==> src/rtl/cur_blk_fetch_pkg.sv <==
// Shared types and helpers for the current-block fetch controller.
package cur_blk_fetch_pkg;

  typedef enum logic [1:0] {
    IDLE  = 2'd0,
    FETCH = 2'd1,
    DONE  = 2'd2
  } state_t;

  // Geometry of the default 1080p / 16x16 configuration
  localparam int unsigned DEF_FRAME_W   = 1920;
  localparam int unsigned DEF_FRAME_H   = 1080;
  localparam int unsigned DEF_BLK_SIZE  = 16;
  localparam int unsigned WORDS_PER_ROW = DEF_BLK_SIZE / 4;
  localparam int unsigned MB_COLS       = DEF_FRAME_W / DEF_BLK_SIZE;
  localparam int unsigned MB_ROWS       = DEF_FRAME_H / DEF_BLK_SIZE;

  // Byte address of the top-left pixel of macroblock (mb_x, mb_y); caller truncates to ADDR_W
  function automatic logic [63:0] blk_base(input logic [63:0] frame_base,
                                           input logic [7:0]  mb_x,
                                           input logic [7:0]  mb_y,
                                           input int unsigned frame_w,
                                           input int unsigned blk_size);
    return frame_base
         + 64'(mb_y) * 64'(blk_size) * 64'(frame_w)
         + 64'(mb_x) * 64'(blk_size);
  endfunction

endpackage

==> src/rtl/cur_blk_fetch_addr_gen.sv <==
// Row/column counters and incremental row-base accumulator for one macroblock.
module cur_blk_addr_gen #(
  parameter int unsigned FRAME_W  = 1920,
  parameter int unsigned BLK_SIZE = 16,
  parameter int unsigned ADDR_W   = 32
) (
  input  logic                          clk,
  input  logic                          rst,
  input  logic                          load,
  input  logic [ADDR_W-1:0]             base,
  input  logic                          advance,
  output logic [ADDR_W-1:0]             addr,
  output logic [$clog2(BLK_SIZE)-1:0]   row,
  output logic [$clog2(BLK_SIZE/4)-1:0] col,
  output logic                          last_word
);

  localparam int unsigned WPR = BLK_SIZE / 4;
  localparam int unsigned RW  = $clog2(BLK_SIZE);
  localparam int unsigned CW  = $clog2(WPR);

  logic [ADDR_W-1:0] row_base;
  logic              col_last;

  assign col_last  = (col == CW'(WPR - 1));
  assign last_word = col_last && (row == RW'(BLK_SIZE - 1));

  // Address is kept registered and stepped by adds only: +4 along a row, +FRAME_W per row
  always_ff @(posedge clk or posedge rst) begin
    if (rst) begin
      row_base <= '0;
      addr     <= '0;
      row      <= '0;
      col      <= '0;
    end else if (load) begin
      row_base <= base;
      addr     <= base;
      row      <= '0;
      col      <= '0;
    end else if (advance) begin
      if (col_last) begin
        col      <= '0;
        row      <= row + RW'(1);
        row_base <= row_base + ADDR_W'(FRAME_W);
        addr     <= row_base + ADDR_W'(FRAME_W);
      end else begin
        col      <= col + CW'(1);
        addr     <= addr + ADDR_W'(4);
      end
    end
  end

endmodule

==> src/rtl/cur_blk_fetch.sv <==
// Current-frame macroblock fetch controller: walks one BLK_SIZE x BLK_SIZE block
// word by word and streams it over valid/ready.
// Optional feature macro: CUR_BLK_FETCH_SUM_EN adds the blk_sum pixel-sum output.
module cur_blk_fetch
  import cur_blk_fetch_pkg::*;
#(
  parameter int unsigned FRAME_W  = 1920,
  parameter int unsigned FRAME_H  = 1080,
  parameter int unsigned BLK_SIZE = 16,
  parameter int unsigned ADDR_W   = 32
) (
  input  logic                          clk,
  input  logic                          rst,
  input  logic                          start,
  input  logic [ADDR_W-1:0]             frame_base,
  input  logic [7:0]                    mb_x,
  input  logic [7:0]                    mb_y,
  output logic                          mem_en,
  output logic [ADDR_W-1:0]             mem_addr,
  input  logic [31:0]                   mem_data,
  output logic                          out_valid,
  input  logic                          out_ready,
  output logic [31:0]                   out_data,
  output logic [$clog2(BLK_SIZE)-1:0]   out_row,
  output logic [$clog2(BLK_SIZE/4)-1:0] out_col,
  output logic                          busy,
  output logic                          done,
  output logic                          err
`ifdef CUR_BLK_FETCH_SUM_EN
  ,
  output logic [$clog2(BLK_SIZE*BLK_SIZE*255+1)-1:0] blk_sum
`endif
);

  localparam int unsigned BLK_COLS = FRAME_W / BLK_SIZE;
  localparam int unsigned BLK_ROWS = FRAME_H / BLK_SIZE;

  state_t            state, state_nxt;
  logic              in_range;
  logic              load, advance, err_nxt;
  logic              last_word;
  logic [ADDR_W-1:0] base_load;

  assign in_range  = (32'(mb_x) < BLK_COLS) && (32'(mb_y) < BLK_ROWS);
  assign base_load = ADDR_W'(blk_base(64'(frame_base), mb_x, mb_y, FRAME_W, BLK_SIZE));

  cur_blk_addr_gen #(
    .FRAME_W  (FRAME_W),
    .BLK_SIZE (BLK_SIZE),
    .ADDR_W   (ADDR_W)
  ) u_addr_gen (
    .clk       (clk),
    .rst       (rst),
    .load      (load),
    .base      (base_load),
    .advance   (advance),
    .addr      (mem_addr),
    .row       (out_row),
    .col       (out_col),
    .last_word (last_word)
  );

  // State register and registered reject pulse
  always_ff @(posedge clk or posedge rst) begin
    if (rst) begin
      state <= IDLE;
      err   <= 1'b0;
    end else begin
      state <= state_nxt;
      err   <= err_nxt;
    end
  end

  // Next-state decode, handshake and per-state outputs
  always_comb begin
    state_nxt = state;
    mem_en    = 1'b0;
    out_valid = 1'b0;
    busy      = 1'b0;
    done      = 1'b0;
    load      = 1'b0;
    advance   = 1'b0;
    err_nxt   = 1'b0;
    out_data  = '0;
    unique case (state)
      IDLE: begin
        if (start) begin
          if (in_range) begin
            load      = 1'b1;
            state_nxt = FETCH;
          end else begin
            err_nxt = 1'b1;
          end
        end
      end
      FETCH: begin
        mem_en    = 1'b1;
        busy      = 1'b1;
        out_valid = 1'b1;
        out_data  = mem_data;
        if (out_ready) begin
          advance = 1'b1;
          if (last_word) state_nxt = DONE;
        end
      end
      DONE: begin
        done      = 1'b1;
        state_nxt = IDLE;
      end
      default: state_nxt = IDLE;
    endcase
  end

`ifdef CUR_BLK_FETCH_SUM_EN
  localparam int unsigned SUM_W = $clog2(BLK_SIZE*BLK_SIZE*255+1);

  logic [SUM_W-1:0] word_sum;

  assign word_sum = SUM_W'(mem_data[7:0])   + SUM_W'(mem_data[15:8])
                  + SUM_W'(mem_data[23:16]) + SUM_W'(mem_data[31:24]);

  // Pixel-sum accumulator: cleared on accepted start, summed per handshake, held otherwise
  always_ff @(posedge clk or posedge rst) begin
    if (rst) begin
      blk_sum <= '0;
    end else if (load) begin
      blk_sum <= '0;
    end else if (advance) begin
      blk_sum <= blk_sum + word_sum;
    end
  end
`endif

endmodule

==> config.mk <==
export PLATFORM = asap7
export DESIGN_NAME = cur_blk_fetch
export DESIGN_NICKNAME = d
export VERILOG_FILES = /design/src/rtl/cur_blk_fetch_pkg.sv /design/src/rtl/cur_blk_fetch_addr_gen.sv /design/src/rtl/cur_blk_fetch.sv
export SDC_FILE = /design/constraint.sdc
export NUM_CORES = 1
export LEC_CHECK = 0
export BUFFER_PORTS_ARGS = -buffer_cell BUFx4_ASAP7_75t_R
export CELL_PAD_IN_SITES_DETAIL_PLACEMENT = 0
export CELL_PAD_IN_SITES_GLOBAL_PLACEMENT = 1
export CORE_MARGIN = 1
export CORE_UTILIZATION = 45
export CORNER = BC
export CTS_CLUSTER_SIZE = 24
export DETAILED_ROUTE_END_ITERATION = 7
export GPL_ROUTABILITY_DRIVEN = 1
export MAX_ROUTING_LAYER = M5
export PLACE_DENSITY_LB_ADDON = 0.15
export SLEW_MARGIN = 15
export SYNTH_ARGS = -nofsm -noshare
export SYNTH_HDL_FRONTEND = slang
export SYNTH_SLANG_ARGS = --single-unit
export TNS_END_PERCENT = 30
==> constraint.sdc <==
# times in ps, capacitances in fF
create_clock -name clk -period 980 [get_ports clk]
set_clock_uncertainty 20 [all_clocks]
set_input_delay 294 -clock clk [delete_from_list [all_inputs] [get_ports clk]]
set_output_delay 294 -clock clk [all_outputs]
set_load 1 [all_outputs]
# [After elaboration in Yosys (flattened, before gate mapping)]
# Cells that the tools add are included.
# W data, S select, Z words.
[word_totals] regBits=73 inputBits=84 output_inout_bits=75 wordCells=58
[op_classes] addsub=6 mul=1 n_lt_le_gt_ge=2 n_eq_ne=8 n_mux=28 n_reduce_logical=7
[ops] cell="$mux W32" count=7
[ops] cell="$add A32 B11 Y32 const B" count=1
[ops] cell="$add A32 B12 Y32" count=1
[ops] cell="$add A32 B23 Y32" count=1
[ops] cell="$add A32 B3 Y32 const B" count=1
[ops] cell="$lt A8 B7 Y1 const B" count=2
[ops] cell="$mux W2" count=7
[ops] cell="$mul A8 B4 Y12 const B" count=1
[ops] cell="$mux W4" count=3
[ops] cell="$mux W1" count=10
[ops] cell="$ne A2 B2 Y1 const B" count=4
[ops] cell="$add A4 B1 Y4 const B" count=1
[ops] cell="$eq A2 B2 Y1 const B" count=2
[ops] cell="$eq A4 B4 Y1 const B" count=1
[ops] cell="$pmux W2 S2" count=1
[ops] cell="$reduce_and A4 Y1" count=1
[ops] cell="$reduce_bool A2 Y1" count=2
[ops] cell="$add A2 B1 Y2 const B" count=1
[ops] cell="$eq A2 B1 Y1 const B" count=1
[ops] cell="$logic_and A1 B1 Y1" count=2
[ops] cell="$logic_not A2 Y1" count=1
[ops] cell="$reduce_and A2 Y1" count=1

# [Logic depth before layout (Yosys ltp)]
# Gate-level depths: netlist (run 1).
[logic_depth] word_depth=7 mapped_depth=20 mapped_depth_nobuf=20

# [Cells and area by module]
# A second synthesis (run 1) with hierarchy kept.
[unflattened] hier_cells=867 area_unflattened_um2=110.925
[by_module_without_submodules] module="cur_blk_addr_gen" instances=1 cells_each=501 area_each_um2=68.468 seq_area_each_um2=26.536
[by_module_without_submodules] module="cur_blk_fetch" instances=1 cells_each=366 area_each_um2=42.457 seq_area_each_um2=1.137

# [Worst setup path after synthesis (run 1)]
# No wires, ideal clock.
[synth_path] kind="input port to flip-flop" startpoint="input mb_y[1]" endpoint="register u_addr_gen.row_base[31]" setup_ps=14.8 arrival_time_ps=845.5 setup_slack_ps=99.6 stages=19 path_buffers=1 cell_sequence="BUFx2 -> OR2x2 -> AND2x2 -> FAx1 -> AOI211x1 -> AO211x2 -> AO31x2 -> AND5x1 -> NOR3x1 -> INVx1 -> FAx1 -> INVx1 -> AND2x2 -> AO31x2 -> MAJx2 -> AO31x2 -> AND5x1 -> XOR2x2 -> OA222x2"
[synth_between] elab_chain_len=7
[synth_lines] element="start, declared" line="cur_blk_fetch.sv:17" source="input logic [7:0] mb_y,"
[synth_lines] element="parallel branches: the longest is 7 deep, another holds $add A32 B23 Y32"
[synth_lines] element="end signal, assigned" line="cur_blk_fetch_addr_gen.sv:36" source="row_base <= base;"
[synth_lines] element="end signal, assigned" line="cur_blk_fetch_addr_gen.sv:44" source="row_base <= row_base + ADDR_W'(FRAME_W);"
[synth_lines] element="end, declared" line="cur_blk_fetch_addr_gen.sv:22" source="logic [ADDR_W-1:0] row_base;"
# Parallel ways; which one is timed is not known.
# A chain may end at the register's enable or synchronous reset.

# [Worst setup path in the final report (run 1)]
[layout_path] startpoint="input mb_y[3]" endpoint="register u_addr_gen.row_base[31]"
# Same word-level chain as after synthesis.

==> flow_metrics.tcl, run 1 <==
set metrics [dict create \
    die_area_um2 321 \
    fin_setup_tns_ps 0 \
    fmax_mhz 1140 \
    rsz0062_at_grt "no" \
    die-width_um 17.9 \
    post_dp_cell_area_um2 133 \
    finalNetCount 1215 \
    r2r_cells 12 \
    area_growth_syn_to_layout_pct 17.9 \
    cts_setup_buffers 0 \
    yosys.area_share.adder_pct 3.36 \
    slowest_delay_ps 126 \
    path_depth 18 \
    start_util_pct 45.9 \
    cts_buffer_depth 2 \
    outcome "finished, final reports clean" \
    crit_arrival_ps 887 \
    dr.pass1.iters 4 \
    nFillCells 1421 \
    wl_m4_um 208 \
    io_pins 159 \
    drv_slew 0 \
    cap_violations 0 \
    dr_wl_m3_um 1240 \
    routabilityCongestion 0.607 \
    fp-row-count 58 \
    wl_per_cell_um 2.08 \
    hold_path_depth 1 \
    io_buffers 158 \
    hpwl_um 1940 \
    core_area_um2 249 \
    regArea_um2 27.7 \
    routed_wirelength_um 2580 \
    syn_area_um2 114 \
    fin_util_pct 54.1 \
    end_kind "register" \
    path_max_fanout 10 \
    finalSetupViolations 0 \
    design_area_um2 134 \
    synthSimpleGateAreaFrac_pct 25.0 \
    avgViaCountPerCell 7.36 \
    drc 0 \
    worstMarginPinSlew_ps 218 \
    syn_inst 927 \
    cts_sinks 73 \
    grt_max_degree 57 \
    synth_compound_area_share_pct 27.9 \
    crit_type "in -> reg" \
    grt_pass1_wl_um 4040 \
    hp-class "reg -> reg" \
    yosys_warnings 1 \
    tritoncts "built" \
    timing.final.crit_share_pct 89.2 \
    cts_resized 0 \
    synth_top_area_share_pct 24.3 \
    die_h_um 17.9 \
    first_iter_violations 226 \
    synth_comb_area_leader "compound AO/OA/AOI/OAI gates" \
    ant_nets 0 \
    synthTopCellsByArea "DFFASRHQNx1, AO21x1, XNOR2x2" \
    relSlewSlack_pct 32.0 \
    num_vias 9115 \
    crit_slowest_cell "FAx1" \
    avgSynthCellArea_um2 0.123 \
    fin_cells 1238 \
    cp_cell_sequence "BUFx4 > FAx1 > INVx1 > FAx1 > XOR2x2 > AO31x2 > AND5x1 > NOR3x1 > INVx1 > FAx1 > INVx1 > AND2x2 > AO31x2 > MAJx2 > AO31x2 > AND5x1 > XOR2x2 > OA222x2" \
    grt_pass1_vias 8097 \
    synth_xor_area_share_pct 12.0 \
    htreeDepth 3 \
    drive_above_1_share_pct 38.2 \
    irDropWorstVdd_uv 2750 \
    synth_top_area_cell "DFFASRHQNx1" \
    powerDensity_nw_per_um2 7280 \
    multi_input_area_um2 77.8 \
    grtUsageTotal_pct 12.3 \
    async_reset_ff_share_pct 100 \
    worst_setup_path_start_kind "primary input" \
    synth_flop_cell "DFFASRHQNx1" \
    synth-seq-cells 73 \
    fin_crit_ps 874 \
    grt_overflow 0 \
    cts_root_buf "BUFx4" \
    cp_num_buf_inv 4 \
    ys_types 42 \
    clkTransAtPathRegs_ps 18 \
    ctsHoldBuffers 0 \
    synth-seq-area-share_pct 24.3 \
    drt-m2-wl_um 1080 \
    cp.required_ps 993 \
    clk_latency_ps 49 \
    critical-path-top-delay-family "adder cells" \
    cts_buffers 9 \
    leakage_uw 0.0827 \
    num_antenna_cells 0 \
    pre_cts_ws_ps 54.5 \
    fin_ws_ps 106 \
    placedCellCount 1223 \
    finalHoldViolCount 0 \
]
power by group:
group | switching [uW] | internal (uW) | total (uW)
logic | 288 | 375 | 663
clock network | 42.7 | 29.2 | 72.0
registers | 58.4 | 185 | 243
total | 389 | 590 | 979
through the flow:
step	hold WS, ps	total power [uW]
final	19.2	979
after global routing	19.8	1020
after CTS	19.4	981
after detailed placement	19.2	911
after global placement	19.1	908
after floorplan	17.3	775
layout make-up:
type	count	area share [%]
inverter	102	3.33
tap	116	2.52
tie	73	2.37
multi-input combinational	697	57.9
sequential	73	20.6
timing repair buffer	162	12.3
clock inverter	5	0.282
clock buffer	10	0.813
logic make-up after synthesis:
group | count (synthesis)
AOI/OAI and AO/OA | 280
xor gates and xnor gates | 85
adders and majority gates | 22
buffers and inverters | 156
DFF | 73
other | 1
and+or+nand+nor | 310
cell usage in the layout, fill, tap and decap left out, types with 6 or more instances in the layout:
master / Yosys / layout
AO221x1: 14 / 14
OAI21x1: 27 / 27
XOR2x2: 35 / 35
TIEHIx1: 1 / 73
AO32x1: 14 / 14
NAND2x1: 40 / 40
INVx1: 102 / 101
NOR2x1: 25 / 25
OR4x1: 16 / 16
OR5x1: 6 / 6
AND5x1: 8 / 8
MAJx2: 9 / 9
OR3x1: 51 / 51
XNOR2x2: 49 / 49
OR2x2: 22 / 22
OA21x2: 40 / 40
AND2x2: 42 / 42
AND4x1: 19 / 19
DFFASRHQNx1: 73 / 73
FAx1: 13 / 13
OA211x2: 33 / 33
AO21x1: 101 / 101
AND3x1: 72 / 72
BUFx4: 0 / 167
AOI21x1: 18 / 18
Yosys cell counts (6+ instances only):
cell type,n
AND2x2,42
AND3x1,72
AND4x1,19
AND5x1,8
AO21x1,101
AO221x1,14
AO32x1,14
AOI21x1,18
BUFx2,51
DFFASRHQNx1,73
FAx1,13
INVx1,102
MAJx2,9
NAND2x1,40
NOR2x1,25
OA211x2,33
OA21x2,40
OAI21x1,27
OR2x2,22
OR3x1,51
OR4x1,16
OR5x1,6
XNOR2x2,49
XOR2x2,35
metal layers:
| layer | up-vias | global-route usage, % | share of wire (%) |
|---|---|---|---|
| M1 | 3570 | - | - |
| M2 | 4990 | 23.5 | 42 |
| M3 | 497 | 19.1 | 48 |
| M4 | 58 | 1.29 | 8.1 |
| M5 | 0 | 2.20 | 2.1 |
| M6 | 0 | - | 0 |
| M7 | - | - | 0 |
flip-flops by register name, summed over array words and instances, names as in the netlist:
name	count
u_addr_gen.addr	32
u_addr_gen.row_base	32
u_addr_gen.row	4
state	2
u_addr_gen.col	2
err	1
worst paths after layout:
kind,from,endpoint,slack [ps]
setup / recovery,mb_y[3],u_addr_gen.row_base[31]$_DFFE_PP0P_,106
hold / removal,u_addr_gen.row_base[6]$_DFFE_PP0P_,u_addr_gen.row_base[6]$_DFFE_PP0P_,19
setup reg to reg,u_addr_gen.row_base[8]$_DFFE_PP0P_,u_addr_gen.addr[31]$_DFFE_PP0P_,499
hold reg to reg,u_addr_gen.row_base[6]$_DFFE_PP0P_,u_addr_gen.row_base[6]$_DFFE_PP0P_,19
max in group asynchronous,rst,u_addr_gen.row_base[17]$_DFFE_PP0P_,607
min in group asynchronous,rst,err$_DFF_PP0_,242
No activity file was read; power rests on OpenSTA's default activity.
==> inputs of run 2 (changes only) <==
==> constraint.sdc (replaced) <==
# times in ps, capacitances in fF
create_clock -name clk -period 980 [get_ports clk]
set_clock_uncertainty 20 [all_clocks]
set_input_delay 49 -clock clk [delete_from_list [all_inputs] [get_ports clk]]
set_output_delay 49 -clock clk [all_outputs]
set_load 1 [all_outputs]
==> flow_metrics.tcl, run 2 (synthesis results as in run 1) <==
set metrics [dict create \
    outcome "finished, final reports clean" \
    irDropWorstVdd_uv 3010 \
    grt_max_degree 57 \
    final_common_cell "BUFx4" \
    die_h_um 17.9 \
    io_pins 159 \
    cts_root_buf "BUFx4" \
    nFillCells 1376 \
    sw_frac_of_total_pct 38.9 \
    routabilityCongestion 0.601 \
    cts_buffers 9 \
    cts_sinks 73 \
    avgViaCountPerCell 7.46 \
    worst_setup_path_start_kind "primary input" \
    drv_slew 0 \
    worstMarginPinSlew_ps 218 \
    num_vias 9257 \
    dr.pass1.iters 4 \
    end_kind "register" \
    clk_latency_ps 48 \
    ctsHoldBuffers 3 \
    crit_arrival_ps 661 \
    multi_input_area_um2 77.8 \
    p_sw_uw 388 \
    clkTransAtPathRegs_ps 18 \
    finalNetCount 1217 \
    cts_resized 0 \
    regArea_um2 27.7 \
    die-width_um 17.9 \
    relSlewSlack_pct 31.9 \
    drc 0 \
    comb_power_share_pct 66.4 \
    ant_nets 0 \
    area_growth_syn_to_layout_pct 18.5 \
    fin_crit_ps 648 \
    grtUsageTotal_pct 12.4 \
    layout_common_cells "BUFx4, AO21x1, INVx1" \
    hpwl_um 1940 \
    fin_setup_tns_ps 0 \
    wl_m4_um 217 \
    grt_pass1_wl_um 4090 \
    path_max_fanout 13 \
    drive_above_1_share_pct 38.4 \
    drt-m2-wl_um 1050 \
    routed_wirelength_um 2560 \
    cts_buffer_depth 2 \
    htreeDepth 3 \
    fin_util_pct 54.4 \
    cp.required_ps 993 \
    start_util_pct 45.9 \
    crit_type "in -> reg" \
    timing.final.crit_share_pct 66.1 \
    first_iter_violations 290 \
    grt_pass1_vias 8353 \
    internal-power_uw 610 \
    finalHoldViolCount 0 \
    fp-row-count 58 \
    powerDensity_nw_per_um2 7390 \
    seqPwrFrac_pct 24.4 \
    core_area_um2 249 \
    io_buffers 158 \
    dr_wl_m3_um 1240 \
    finalSetupViolations 0 \
    rsz0062_at_grt "no" \
    leakage_uw 0.0833 \
    hp-class "in -> reg" \
    tritoncts "built" \
    num_antenna_cells 0 \
    cts_setup_buffers 0 \
    fmax_mhz 1540 \
    cap_violations 0 \
    die_area_um2 321 \
    power_frac_clock_pct 9.2 \
    highest-signal-layer "M5" \
    reg.largest.list "u_addr_gen.addr: 32 flops, u_addr_gen.row_base: 32 flops, u_addr_gen.row: 4 flops" \
    grt_overflow 0 \
    wl_per_cell_um 2.06 \
]
run 2: cell types whose count changed in the layout (fill, tap and decap cells not counted), sizes merged:
cell / change
BUF: +6
INV: -3
run 2: routing by layer:
layer  vias up  global-route usage, %
M1        3576                      -
M2        5109                   23.5
M3         511                   19.3
M4          61                   1.62
M5           0                   1.89
M6           0                      -
M7           -                      -
run 2: final timing paths:
| path | slack [ps] | startpoint | cells past startpoint | endpoint |
|---|---|---|---|---|
| min in group asynchronous | 11 | rst | 3 | err$_DFF_PP0_ |
| worst min register to register | 19 | u_addr_gen.row_base[4]$_DFFE_PP0P_ | 1 | u_addr_gen.row_base[4]$_DFFE_PP0P_ |
| worst min-delay path | 9 | frame_base[28] | 3 | u_addr_gen.addr[28]$_DFFE_PP0P_ |
| worst max register to register | 501 | u_addr_gen.row_base[8]$_DFFE_PP0P_ | 12 | u_addr_gen.addr[31]$_DFFE_PP0P_ |
| max in group asynchronous | 834 | rst | 4 | u_addr_gen.row_base[23]$_DFFE_PP0P_ |
| worst max-delay path | 332 | mb_y[2] | 19 | u_addr_gen.row_base[31]$_DFFE_PP0P_ |
run 2: power groups by stage:
stage          clock [uW]  combinational, uW  sequential (uW)
6_report             92.0                663              243
3_5_place_dp            0                664              247
5_1_grt              95.9                692              247
3_3_place_gp            0                662              246
2_1_floorplan           0                538              238
4_1_cts              92.2                665              243
run 2: final cells by class:
cell class	count	area share (%)
inverters	102	3.31
tie cells	73	2.36
clock buffers	14	1.38
repair buffers	164	12.3
flip-flops and latches	73	20.5
clock inverters	2	0.140
multi-input cells	697	57.6
well taps	116	2.50
run 2: through the flow:
stage	instance area [um2]	std cells	hold slack (ps)	setup WS (ps)	total power [uW]
after floorplan	117	999	17.3	345	775
after global placement	133	1221	18.9	298	908
after detailed placement	133	1221	19.3	286	910
after CTS	135	1240	2.38	335	1000
after global routing	135	1241	7.07	313	1040
final	135	1241	8.91	332	998
run 2: worst max-delay path, cell delays in order:
cell	delay, ps
BUFx4	26
FAx1	33
INVx1	12
FAx1	96
AOI211x1	64
AO211x2	37
AO31x2	21
AND5x1	36
NOR3x1	19
INVx1	15
FAx1	60
INVx1	19
AND2x2	17
AO31x2	19
MAJx2	19
AO31x2	26
AND5x1	34
XOR2x2	27
OA222x2	25
